[src/rtl/cpu_pkg.sv]
// cpu_pkg: opcode and phase encodings shared by the accumulator CPU controller
package cpu_pkg;
   localparam int OPC_W = 3;
   localparam int PH_W  = 3;
   typedef enum logic [OPC_W-1:0] {
      HLT = 3'd0, SKZ = 3'd1, ADD = 3'd2, AND = 3'd3,
      XOR = 3'd4, LDA = 3'd5, STO = 3'd6, JMP = 3'd7
   } opcode_t;
   typedef enum logic [PH_W-1:0] {
      INST_ADDR = 3'd0, INST_FETCH = 3'd1, INST_LOAD = 3'd2, IDLE  = 3'd3,
      OP_ADDR   = 3'd4, OP_FETCH   = 3'd5, ALU_OP    = 3'd6, STORE = 3'd7
   } phase_t;
   // Opcodes that read an operand from memory and load the accumulator
   function automatic logic is_aluop(input opcode_t op);
      return (op == ADD) || (op == AND) || (op == XOR) || (op == LDA);
   endfunction
endpackage

[src/rtl/cpu_sequencer.sv]
// cpu_sequencer: eight-phase controller driving the accumulator CPU datapath strobes.
// Optional macro CPU_SEQ_STEP_EN adds i_step: hold at INST_ADDR until step is seen high.
module cpu_sequencer
   import cpu_pkg::*;
(
   input  logic             i_clk,
   input  logic             i_rst_n,
`ifdef CPU_SEQ_STEP_EN
   input  logic             i_step,
`endif
   input  logic [OPC_W-1:0] i_opcode,
   input  logic             i_zero,
   output logic             o_sel,
   output logic             o_rd,
   output logic             o_ld_ir,
   output logic             o_inc_pc,
   output logic             o_ld_pc,
   output logic             o_ld_ac,
   output logic             o_wr,
   output logic             o_data_e,
   output logic             o_halt,
   output logic [PH_W-1:0]  o_phase
);
   phase_t  r_phase;
   logic    r_halt;
   phase_t  w_phase_nxt;
   logic    w_halt_nxt;
   logic    w_advance;
   logic    w_alu;
   opcode_t w_op;

   assign w_op    = opcode_t'(i_opcode);
   assign w_alu   = is_aluop(w_op);
   assign o_phase = r_phase;
`ifdef CPU_SEQ_STEP_EN
   assign w_advance = (r_phase != INST_ADDR) || i_step;
`else
   assign w_advance = 1'b1;
`endif

   // Phase register and sticky halt flag; once halted the phase stays frozen until reset
   always_ff @(posedge i_clk or negedge i_rst_n) begin
      if (!i_rst_n) begin
         r_phase <= INST_ADDR;
         r_halt  <= 1'b0;
      end else begin
         r_phase <= w_phase_nxt;
         r_halt  <= w_halt_nxt;
      end
   end

   // Next phase and combinational strobe decode of phase, opcode, zero and halt flag
   always_comb begin
      w_phase_nxt = r_phase;
      w_halt_nxt  = r_halt;
      o_sel       = 1'b0;
      o_rd        = 1'b0;
      o_ld_ir     = 1'b0;
      o_inc_pc    = 1'b0;
      o_ld_pc     = 1'b0;
      o_ld_ac     = 1'b0;
      o_wr        = 1'b0;
      o_data_e    = 1'b0;
      o_halt      = r_halt;
      if (!r_halt) begin
         if (w_advance)
            w_phase_nxt = phase_t'(r_phase + 3'd1);
         case (r_phase)
            INST_ADDR: o_sel = 1'b1;
            INST_FETCH: begin
               o_sel = 1'b1;
               o_rd  = 1'b1;
            end
            INST_LOAD, IDLE: begin
               o_sel   = 1'b1;
               o_rd    = 1'b1;
               o_ld_ir = 1'b1;
            end
            OP_ADDR: begin
               o_inc_pc   = 1'b1;
               o_halt     = (w_op == HLT);
               w_halt_nxt = (w_op == HLT);
            end
            OP_FETCH: o_rd = w_alu;
            ALU_OP: begin
               o_rd     = w_alu;
               o_inc_pc = (w_op == SKZ) && i_zero;
               o_ld_pc  = (w_op == JMP);
               o_data_e = (w_op == STO);
            end
            default: begin
               o_rd     = w_alu;
               o_ld_ac  = w_alu;
               o_inc_pc = (w_op == JMP);
               o_ld_pc  = (w_op == JMP);
               o_wr     = (w_op == STO);
               o_data_e = (w_op == STO);
            end
         endcase
      end
   end
endmodule

[config.mk]
export PLATFORM = asap7
export DESIGN_NAME = cpu_sequencer
export DESIGN_NICKNAME = d
export VERILOG_FILES = /design/src/rtl/cpu_pkg.sv /design/src/rtl/cpu_sequencer.sv
export SDC_FILE = /design/constraint.sdc
export NUM_CORES = 1
export LEC_CHECK = 0
export BUFFER_PORTS_ARGS = -buffer_cell BUFx2_ASAP7_75t_R
export CORE_AREA = 1 1 5.1 5.3
export CORNER = BC
export CTS_CLUSTER_SIZE = 16
export DETAILED_ROUTE_END_ITERATION = 7
export DIE_AREA = 0 0 6.1 6.3
export MAX_ROUTING_LAYER = M5
export SETUP_SLACK_MARGIN = 20.0
export SYNTH_ARGS = -nofsm -noshare
export SYNTH_HDL_FRONTEND = slang
export SYNTH_SLANG_ARGS = --single-unit
[constraint.sdc]
# times in ps, capacitances in fF
create_clock -name i_clk -period 125 [get_ports i_clk]
set_input_delay 6.25 -clock i_clk [delete_from_list [all_inputs] [get_ports i_clk]]
set_output_delay 6.25 -clock i_clk [all_outputs]
set_load 5 [all_outputs]
[asap7_excerpts/config.mk]
# From asap7/config.mk (excerpt)
# A value set with ?= is a default, which the design's own settings replace.
export DONT_USE_CELLS          = *x1p*_ASAP7* *xp*_ASAP7*
export DONT_USE_CELLS          += SDF* ICG*
export IO_PLACER_H             ?= M4
export IO_PLACER_V             ?= M5
export MIN_ROUTING_LAYER       ?= M2
export MIN_CLK_ROUTING_LAYER   ?= M4
export MAX_ROUTING_LAYER       ?= M7
[asap7_excerpts/tech.lef]
# From asap7/lef/asap7_tech_1x_201209.lef (excerpt)
LAYER M1
  TYPE ROUTING ;
  DIRECTION VERTICAL ;
  PITCH 0.036 ;
  WIDTH 0.018 ;
END M1
LAYER M2
  TYPE ROUTING ;
  DIRECTION HORIZONTAL ;
  WIDTH 0.018 ;
  PITCH 0.045 0.036 ;
END M2
LAYER M3
  TYPE ROUTING ;
  DIRECTION VERTICAL ;
  PITCH 0.036 ;
  WIDTH 0.018 ;
END M3
LAYER M4
  TYPE ROUTING ;
  DIRECTION HORIZONTAL ;
  PITCH 0.048 ;
  WIDTH 0.024 ;
END M4
LAYER M5
  TYPE ROUTING ;
  DIRECTION VERTICAL ;
  PITCH 0.048 ;
  WIDTH 0.024 ;
END M5
LAYER M6
  TYPE ROUTING ;
  DIRECTION HORIZONTAL ;
  PITCH 0.064 ;
  WIDTH 0.032 ;
END M6
LAYER M7
  TYPE ROUTING ;
  DIRECTION VERTICAL ;
  PITCH 0.064 ;
  WIDTH 0.032 ;
  TYPE ROUTING ;
  DIRECTION VERTICAL ;
END M7
# From asap7/lef/asap7sc7p5t_28_R_1x_220121a.lef (excerpt)
SITE asap7sc7p5t
  CLASS CORE ;
  SIZE 0.054 BY 0.270 ;
END asap7sc7p5t
[asap7_excerpts/setRC.tcl]
# From asap7/setRC.tcl (excerpt)
# kohm/um and fF/um, for estimates until the routed wires are extracted.
set_layer_rc -layer M2 -resistance 4.62311E-02 -capacitance 1.84542E-01
set_layer_rc -layer M3 -resistance 3.63251E-02 -capacitance 1.53955E-01
set_layer_rc -layer M4 -resistance 2.03083E-02 -capacitance 1.89434E-01
set_layer_rc -layer M5 -resistance 1.93005E-02 -capacitance 1.71593E-01
set_layer_rc -layer M6 -resistance 1.18619E-02 -capacitance 1.76146E-01
set_layer_rc -layer M7 -resistance 1.25311E-02 -capacitance 1.47030E-01
set_wire_rc -signal -resistance 3.23151E-02 -capacitance 1.73323E-01
set_wire_rc -clock -resistance 5.13971E-02 -capacitance 1.44549E-01
[asap7_excerpts/cells.lib]
/* An excerpt, not the whole library; the values are those that the flow read. It holds, for a
   selection of cell families, the type with the most total area after synthesis (run 1). It also
   covers part of the worst setup path after layout (run 1). Delay tables are given for some arcs of
   that path. Of an arc's conditions, only those that set its delay on the path are kept. All files
   have the units and conditions of the first. Other cells, attributes and tables are omitted. */
/* asap7/lib/NLDM/asap7sc7p5t_AO_RVT_FF_nldm_211120.lib.gz */
library (asap7sc7p5t_AO_RVT_FF_nldm_211120) {
  delay_model : table_lookup;
  capacitive_load_unit (1,ff);
  leakage_power_unit : "1pW";
  time_unit : "1ps";
  voltage_unit : "1V";
  input_threshold_pct_fall : 50;
  input_threshold_pct_rise : 50;
  nom_temperature : 0;
  nom_voltage : 0.77;
  output_threshold_pct_fall : 50;
  output_threshold_pct_rise : 50;
  slew_lower_threshold_pct_fall : 10;
  slew_lower_threshold_pct_rise : 10;
  slew_upper_threshold_pct_fall : 90;
  slew_upper_threshold_pct_rise : 90;
  operating_conditions (PVT_0P77V_0C) {
    process : 1;
    temperature : 0;
    voltage : 0.77;
  }
  lu_table_template (delay_template_7x7_x1) {
    variable_1 : input_net_transition;
    variable_2 : total_output_net_capacitance;
  }
  cell (AO32x1_ASAP7_75t_R) {
    area : 0.11664;
    pin (Y) {
      direction : output;
      function : "(A1 * A2 * A3) + (B1 * B2)";
      max_capacitance : 46.08;
      timing () {
        related_pin : "A1";
        timing_sense : positive_unate;
        timing_type : combinational;
        when : "(A2 * A3 * B1 * !B2)";
        cell_fall (delay_template_7x7_x1) {
          index_1 ("5, 10, 20, 40, 80, 160, 320");
          index_2 ("0.72, 1.44, 2.88, 5.76, 11.52, 23.04, 46.08");
          values ( \
            "19.0594, 21.4752, 25.5219, 32.6921, 46.241, 72.9245, 126.167", \
            "20.1212, 22.5202, 26.5851, 33.7685, 47.3109, 73.9946, 127.242", \
            "22.2745, 24.6839, 28.7364, 35.9166, 49.4626, 76.1512, 129.395", \
            "25.8378, 28.3334, 32.4713, 39.7954, 53.3526, 80.054, 133.298", \
            "31.3692, 34.0293, 38.3003, 45.7077, 59.4273, 86.2026, 139.462", \
            "39.832, 42.6847, 47.2211, 54.7977, 68.5807, 95.3954, 148.819", \
            "52.8135, 55.9548, 60.9936, 68.9786, 83.1343, 110.038, 163.505" \
          );
        }
      }
    }
    pin (A1) {
      direction : input;
      capacitance : 0.555933;
    }
    pin (A2) {
      direction : input;
      capacitance : 0.469737;
    }
    pin (A3) {
      direction : input;
      capacitance : 0.517448;
    }
    pin (B1) {
      direction : input;
      capacitance : 0.485909;
    }
    pin (B2) {
      direction : input;
      capacitance : 0.443089;
    }
  }
}
/* asap7/lib/NLDM/asap7sc7p5t_INVBUF_RVT_FF_nldm_220122.lib.gz */
library (asap7sc7p5t_INVBUF_RVT_FF_nldm_211120) {
  lu_table_template (delay_template_7x7_x1) {
    variable_1 : input_net_transition;
    variable_2 : total_output_net_capacitance;
  }
  cell (BUFx3_ASAP7_75t_R) {
    area : 0.08748;
    pin (Y) {
      direction : output;
      function : "A";
      max_capacitance : 92.16;
      timing () {
        related_pin : "A";
        timing_sense : positive_unate;
        timing_type : combinational;
        cell_fall (delay_template_7x7_x1) {
          index_1 ("5, 10, 20, 40, 80, 160, 320");
          index_2 ("1.44, 2.88, 5.76, 11.52, 23.04, 46.08, 92.16");
          values ( \
            "12.1753, 13.7857, 16.5021, 21.2998, 30.376, 48.2728, 83.9723", \
            "13.7892, 15.4008, 18.1104, 22.91, 31.9999, 49.9048, 85.5989", \
            "16.8735, 18.4813, 21.196, 26.0084, 35.091, 52.977, 88.6855", \
            "21.4569, 23.1935, 26.0286, 30.9357, 40.0614, 57.9568, 93.6266", \
            "27.9178, 29.7985, 32.795, 37.8172, 47.0131, 64.9496, 100.498", \
            "36.7644, 38.8452, 42.1467, 47.4446, 56.6964, 74.5096, 110.114", \
            "49.6091, 51.953, 55.6697, 61.3955, 71.0156, 88.8578, 124.479" \
          );
        }
      }
    }
    pin (A) {
      direction : input;
      capacitance : 0.693513;
    }
  }
}
/* asap7/lib/NLDM/asap7sc7p5t_SIMPLE_RVT_FF_nldm_211120.lib.gz */
library (asap7sc7p5t_SIMPLE_RVT_FF_nldm_250407) {
  cell (AND2x4_ASAP7_75t_R) {
    area : 0.1458;
    cell_leakage_power : 182.783;
    leakage_power () {
      value : 182.783;
    }
    pin (Y) {
      direction : output;
      function : "(A * B)";
      max_capacitance : 184.32;
    }
    pin (A) {
      direction : input;
      capacitance : 1.12829;
    }
    pin (B) {
      direction : input;
      capacitance : 1.0873;
    }
  }
  cell (XNOR2x2_ASAP7_75t_R) {
    area : 0.16038;
    cell_leakage_power : 154.365;
    leakage_power () {
      value : 154.365;
    }
    pin (Y) {
      direction : output;
      function : "(A * B) + (!A * !B)";
      max_capacitance : 92.16;
    }
    pin (A) {
      direction : input;
      capacitance : 1.08224;
    }
    pin (B) {
      direction : input;
      capacitance : 1.01434;
    }
  }
}
/* asap7/lib/NLDM/asap7sc7p5t_SEQ_RVT_FF_nldm_220123.lib */
library (asap7sc7p5t_SEQ_RVT_FF_nldm_220123) {
  lu_table_template (delay_template_7x7) {
    variable_1 : input_net_transition;
    variable_2 : total_output_net_capacitance;
  }
  cell (DFFASRHQNx1_ASAP7_75t_R) {
    area : 0.37908;
    leakage_power () {
      value : 190.671;
    }
    pin (QN) {
      direction : output;
      function : "IQN";
      max_capacitance : 46.08;
      timing () {
        related_pin : "CLK";
        timing_sense : non_unate;
        timing_type : rising_edge;
        cell_fall (delay_template_7x7) {
          index_1 ("5, 10, 20, 40, 80, 160, 320");
          index_2 ("0.72, 1.44, 2.88, 5.76, 11.52, 23.04, 46.08");
          values ( \
            "36.5224, 40.4407, 46.7566, 56.3899, 71.9257, 99.6584, 153.253", \
            "38.0546, 41.9779, 48.2945, 57.9249, 73.4601, 101.169, 154.744", \
            "40.8568, 44.7739, 51.0991, 60.73, 76.2625, 103.966, 157.508", \
            "45.0069, 48.9207, 55.2367, 64.8754, 80.4174, 108.155, 161.747", \
            "50.5199, 54.4289, 60.7485, 70.3828, 85.9414, 113.695, 167.257", \
            "57.7569, 61.6462, 67.9493, 77.5765, 93.1119, 120.851, 174.49", \
            "66.8251, 70.6945, 76.9778, 86.5942, 102.135, 129.85, 183.41" \
          );
        }
      }
    }
    pin (CLK) {
      direction : input;
      capacitance : 0.503152;
    }
    pin (D) {
      direction : input;
      capacitance : 0.623429;
    }
    pin (RESETN) {
      direction : input;
      capacitance : 0.802909;
    }
    pin (SETN) {
      direction : input;
      capacitance : 1.16446;
    }
    ff (IQN,IQNN) {
      clear : "!SETN";
      clocked_on : "CLK";
      next_state : "!D";
      preset : "!RESETN";
    }
  }
}
Use of the excerpt's cells after synthesis (run 1)
- cells by type (cell ; count ; area of all instances (um2)):
    DFFASRHQNx1 ; 4 ; 1.516
    XNOR2x2 ; 2 ; 0.321
    AND2x4 ; 2 ; 0.292
    AO32x1 ; 1 ; 0.117
    types not in the excerpt (16) ; 24 ; 2.377
    total ; 33 ; 4.622

Cell delays on the worst setup path of the routed design (run 1)
Loads are pin plus wire capacitance. Wire resistance can move a delay away from a plain table lookup.
- path type: reg-to-output
- launch clock arrival: 25.7 ps
- arcs (cell ; pins ; transitions ; wire delay to the input (ps) ; input slew (ps) ; fanout ; output load (fF) ; arc delay (ps)):
    DFFASRHQNx1 ; CLK->QN ; rise->fall ; 0.0 ; 8.4 ; 4 ; 4.31 ; 52.1
    BUFx3 ; A->Y ; fall->fall ; 0.9 ; 36.0 ; 2 ; 1.34 ; 20.4
    AO32x1 ; A1->Y ; fall->fall ; 0.1 ; 6.7 ; 1 ; 0.70 ; 19.4
    AO21x2 ; A2->Y ; fall->fall ; 0.1 ; 8.5 ; 1 ; 1.37 ; 17.5
    BUFx6f ; A->Y ; fall->fall ; 0.1 ; 7.9 ; 1 ; 5.13 ; 13.7
- data arrival time: 150.4 ps
- required time: 118.8 ps
- setup slack: -31.6 ps

==> results of run 1 <==
## state kept, by name, indices dropped and copies added, names as in the netlist
register and flops:
o_phase 3, r_halt 1
## metrics by stage
stage | utilization [%] | hold slack, ps | power [mW] | setup TNS (ps)
6_report | 58.8 | 6.59 | 0.0976 | -241
5_1_grt | 58.8 | 5.54 | 0.102 | -304
4_1_cts | 56.7 | 6.42 | 0.0966 | -230
3_5_place_dp | 47.0 | 5.50 | 0.0433 | -30.8
3_3_place_gp | 47.0 | 5.24 | 0.0432 | -27.7
2_1_floorplan | - | -10.7 | 0.0366 | -20.1
## cell families (layout without fill, tap and decap cells)
kind of cell,Yosys count,in the layout,synth area share (%)
AND/OR/NAND/NOR,16,16,38.8
XOR/XNOR,3,3,10.4
buffers and inverters,5,43,7.57
flip-flops,4,4,32.8
AO/OA/AOI/OAI,4,4,9.46
other,1,4,0.946
## Yosys cell counts, drive strengths merged
master     n
XNOR2      2
NOR2       3
AOI21      1
AND5       2
AO21       1
OA211      1
DFFASRHQN  4
XOR2       1
AO32       1
NAND2      2
AND4       1
INV        4
AND2       5
OR5        1
TIEHI      1
BUF        1
AND3       2
## area by class of cell
cell class	instances	area, um2
Clock buffer	3	0.219
Sequential cell	4	1.52
Tap cell	30	0.875
Fill cell	95	6.75
Inverter	4	0.262
Multi-Input combinational cell	23	2.90
Tie cell	4	0.175
Timing Repair Buffer	36	3.70
## per-layer routing
layer | vias up | global-route usage [%] | routed length [um]
M3 | 33 | 8.54 | 59
M7 | - | - | 0
M1 | 192 | - | -
M4 | 16 | 1.49 | 6
M6 | 0 | - | 0
M2 | 263 | 7.61 | 42
M5 | 0 | 2.94 | 9
## what timing repair did
item / 4_1_cts / 5_1_grt
endpoints found under the hold margin: 4 / 0
cloned: 0 / 0
setup buffers: 4 / 3
setup endpoints to repair: 16 / 16
hold buffers: 3 / 0
pin swaps: 10 / 2
resized for setup: 32 / 4
## final timing paths
kind                                        startpoint                endpoint  slack, ps  depth (start not counted)
worst max-delay path            o_phase[0]$_DFFE_PN0N_                o_inc_pc        -32                          4
worst min register to register        r_halt$_DFF_PN0_        r_halt$_DFF_PN0_         66                          3
max in group asynchronous                      i_rst_n  o_phase[2]$_DFFE_PN0N_        104                          4
worst min-delay path                       i_opcode[0]        r_halt$_DFF_PN0_          7                          3
worst max register to register  o_phase[0]$_DFFE_PN0N_  o_phase[2]$_DFFE_PN0N_         -9                          4
min in group asynchronous                      i_rst_n  o_phase[0]$_DFFE_PN0N_          9                          4
## critical path, delay by kind of cell, from the launching register on
family	cells	cell delay, ps
compound gates	2	37
buf+inv	2	34
flops	1	52
## power by group
group          leakage (nW)  internal (mW)  switching, mW  total [mW]
Clock                 0.130         0.0316         0.0211      0.0527
Combinational          7.52        0.00765        0.00722      0.0149
Sequential            0.428         0.0300              0      0.0300
==> impl_metrics.csv, run 1 <==
group,metric,value,unit
outcome,status,"finished with violations",
outcome,violations,"negative setup slack",
synthesis,synth_cell_types,20,
routing,drc,0,
floorplan,die_h,6.30,um
synthesis,synth.yosys.warnings,1,
pwr,pwr_density_cell,10100,mW/mm2
clock_network,cts_buffers,3,
routing,drt-wirelength-per-cell,1.13,um
run,maxCapViolCount,0,
setup_path,crit_type,"reg2out",
clock_network,cts.clk_slew.worst_paths,8,ps
routing,wl,117,um
setup_path,arrival,150,ps
place,dpl-instance-area,7.71,um2
grt,gr-total-overflow,0,
pwr,leakage,8.08,nW
routing,ant_nets,0,
layout,diodes,0,
synthesis,syn_avg_cell_area,0.140,um2
sta,period_minus_slack,157,ps
floorplan,dieWidth,6.10,um
routing,viasPerCell,4.85,
setup_path,worst_setup_path_end_kind,"output pin",
sta,relSlewSlack,88.1,%
routing,drtPass1Iterations,1,
sta,clock.fmax,6380,MHz
sta,rsz0062_at_grt,"true",
setup_path,crit_chain,"BUFx3 > AO32x1 > AO21x2 > BUFx6f",
floorplan,initial_utilization,28.2,%
sta,drv_slew,0,
clock_network,clock_path_buffers,2,
clock_network,cts-root-buf,"BUFx2",
place,io_buffers,17,
place,dp_slack,-10.6,ps
sta,worst_pin_slew,38.2,ps
sta,finalWorstSetupSlack,-31.6,ps
synthesis,synth.cell_area,4.62,um2
setup_path,cp_slowest_stage_delay,52,ps
synthesis,synthCells,33,
clock_network,cts_tree,"built",
sta,skew,1.38,ps
layout,postLayoutCellArea,9.65,um2
hold_path,holdCritPathClass,"in2reg",
grt,track_usage,5.48,%
place,dp_cells,91,
routing,vias,504,
layout,final_cell_mix,"BUFx3 (16), BUFx2 (11), BUFx6f (11)",
pwr,irDropWorstVdd,0.00248,V
routing,drtIter0Drc,0,
setup_path,critPathSlowestCell,"DFFASRHQNx1",
setup_path,cp-start-kind,"flip-flop",
sta,min_period_over_period,125,%
layout,area_growth,109,%
layout,fin_cells,104,
synthesis,netlist_top_cells_area,"DFFASRHQNx1 (33%), XNOR2x2 (6.9%), AND2x4 (6.3%)",
clock_network,insertion_delay,26,ps
synthesis,ys_ff_latch,4,
synthesis,yosysTopAreaCellShare,32.8,%
floorplan,die_area,38.4,um2
grt,grt_max_degree,10,
floorplan,placementRows,15,
layout,final_nets,82,
setup_path,cp_max_fo,4,
layout,final_common_cell,"BUFx3",
clock_network,htreeDepth,1,
synthesis,synth_top_cell_by_area,"DFFASRHQNx1",
layout,drive_above_1_share,73.0,%
setup_path,critical_path_required,119,ps
floorplan,design.portCount,18,
grt,grt_pass1_vias,474,
clock_network,clkSinkCount,4,
floorplan,core-area,16.4,um2
synthesis,ys_seq_area_share,32.8,%
grt,grt_pass1_wl,197,um
sta,setup_viol,13,
place,place_hpwl,91.7,um
sta,hold_viol,0,
place,place.gp.congestion,0.508,
No activity file was read; power rests on OpenSTA's default activity.
==> run 2, diff against run 1 <==
Settings changed: TNS_END_PERCENT set to 5.
==> run 2 against run 1 <==
  * The run still ends with negative setup slack unresolved
  * First-iteration DRC count increased by 4
  * Power grew 0.54%
  * Worst hold slack better by 0.83 ps
  * Cell area down 11%
  * Clock-buffer cell count unchanged
  * Final cell count decreased by 7.7%
  * Fmax down 2.6%
  * Die area unchanged
  * Critical path type unchanged
  * Largest cell class is now multi-input gates
  * Highest routed layer unchanged
==> impl_metrics.csv, run 2 (same netlist as run 1, synthesis figures left out) <==
group,metric,value,unit
outcome,status,"finished with violations",
outcome,violations,"negative setup slack",
place,place_hpwl,91.1,um
routing,m2_length,39,um
place,dp_slack,-11.8,ps
sta,hold_ws,7.42,ps
run,maxCapViolCount,0,
layout,largest_reg_flops,3,
grt,gr-total-overflow,0,
sta,min_period_over_period,129,%
sta,skew,1.29,ps
grt,grt_pass1_vias,445,
clock_network,cts.clk_slew.worst_paths,8,ps
grt,grt_pass1_wl,184,um
setup_path,critical_path_required,119,ps
grt,track_usage,5.16,%
setup_path,worst_setup_path_end_kind,"output pin",
floorplan,die_h,6.30,um
routing,drtIter0Drc,4,
sta,setup_tns,-224,ps
routing,wl,107,um
pwr,irDropWorstVdd,0.00162,V
layout,drive_above_1_share,68.2,%
hold_path,holdCritPathClass,"in2reg",
place,dp_cells,90,
routing,drtPass1Iterations,4,
routing,dr_wl_m3,53,um
grt,grt_max_degree,10,
pwr,power.total,0.0981,mW
clock_network,cts_buffers,3,
floorplan,dieWidth,6.10,um
sta,drv_slew,0,
floorplan,placementRows,15,
routing,ant_nets,0,
routing,drc,0,
layout,final_nets,74,
floorplan,design.portCount,18,
sta,rsz0062_at_grt,"true",
pwr,pwr_density_cell,11500,mW/mm2
layout,fin_cells,96,
clock_network,cts-root-buf,"BUFx2",
sta,setup_viol,12,
routing,viasPerCell,4.51,
setup_path,cp-start-kind,"flip-flop",
sta,clock.fmax,6220,MHz
clock_network,cts_tree,"built",
layout,area_growth,84.9,%
clock_network,clock_path_buffers,2,
routing,routed-wl-m4,6,um
sta,finalWorstSetupSlack,-35.7,ps
sta,relSlewSlack,88.0,%
sta,period_minus_slack,161,ps
layout,final_cell_mix,"BUFx2 (12), BUFx3 (11), BUFx6f (7), DFFASRHQNx1 (4), TIEHIx1 (4)",
routing,drt-wirelength-per-cell,1.11,um
floorplan,die_area,38.4,um2
setup_path,crit_type,"reg2out",
layout,diodes,0,
clock_network,clkSinkCount,4,
pwr,leakage,6.28,nW
setup_path,arrival,155,ps
place,io_buffers,17,
routing,vias,433,
clock_network,htreeDepth,1,
layout,final_common_cell,"BUFx2",
setup_path,cp_max_fo,3,
place,place.gp.congestion,0.535,
floorplan,initial_utilization,28.2,%
clock_network,insertion_delay,26,ps
sta,hold_viol,0,
sta,worst_pin_slew,38.4,ps
floorplan,core-area,16.4,um2
-- run 2: cell type report --
| cell class | instances | area [um2] |
|---|---|---|
| multi-input combinational | 23 | 2.77 |
| inverter | 4 | 0.233 |
| tie | 4 | 0.175 |
| clock buffer | 3 | 0.219 |
| tap | 30 | 0.875 |
| timing repair buffer | 28 | 2.76 |
| fill | 102 | 7.86 |
| sequential | 4 | 1.52 |
-- run 2: repair_timing --
| action | 4_1_cts | 5_1_grt |
|---|---|---|
| setup endpoints to repair | 16 | 16 |
| setup buffers | 0 | 0 |
| hold endpoints to repair | 4 | 0 |
| pin swaps | 8 | 3 |
| gates resized for setup | 26 | 0 |
| hold buffers | 3 | 0 |
-- run 2: metrics by stage --
| step | utilization (%) | area (um2) |
|---|---|---|
| finish | 52.1 | 8.54 |
| floorplan | - | 4.81 |
| global placement | 46.0 | 7.54 |
| detailed placement | 46.0 | 7.54 |
| CTS | 52.1 | 8.54 |
| global route | 52.1 | 8.54 |
-- run 2: per-layer routing --
layer	GRT usage (%)	part of all wire, %	vias to the layer above
M7	-	0	-
M6	-	0	0
M5	2.94	6.5	0
M4	1.03	5.6	13
M3	8.06	50	27
M2	7.30	36	218
M1	-	-	175
-- run 2: worst paths after layout --
check                                  startpoint                      to  slack [ps]  depth (start not counted)
max                        o_phase[2]$_DFFE_PN0N_                  o_halt         -36                          4
min reg2reg                      r_halt$_DFF_PN0_  o_phase[1]$_DFFE_PN0N_          60                          3
min in group asynchronous                 i_rst_n  o_phase[2]$_DFFE_PN0N_           8                          4
min                                   i_opcode[0]        r_halt$_DFF_PN0_           7                          3
max in group asynchronous                 i_rst_n  o_phase[0]$_DFFE_PN0N_         104                          4
max reg2reg                o_phase[2]$_DFFE_PN0N_        r_halt$_DFF_PN0_          -3                          3
-- run 2: power breakdown --
part	leakage (nW)	internal [mW]	total (mW)	switching, mW
combinational	5.72	0.00764	0.0147	0.00707
sequential	0.428	0.0300	0.0300	0
clock	0.130	0.0317	0.0534	0.0218
-- run 2: critical path, stage by stage, from the launching register on --
cell and delay, ps:
DFFASRHQNx1 45, BUFx3 18, OR5x1 38, NAND2x2 12, BUFx6f 15
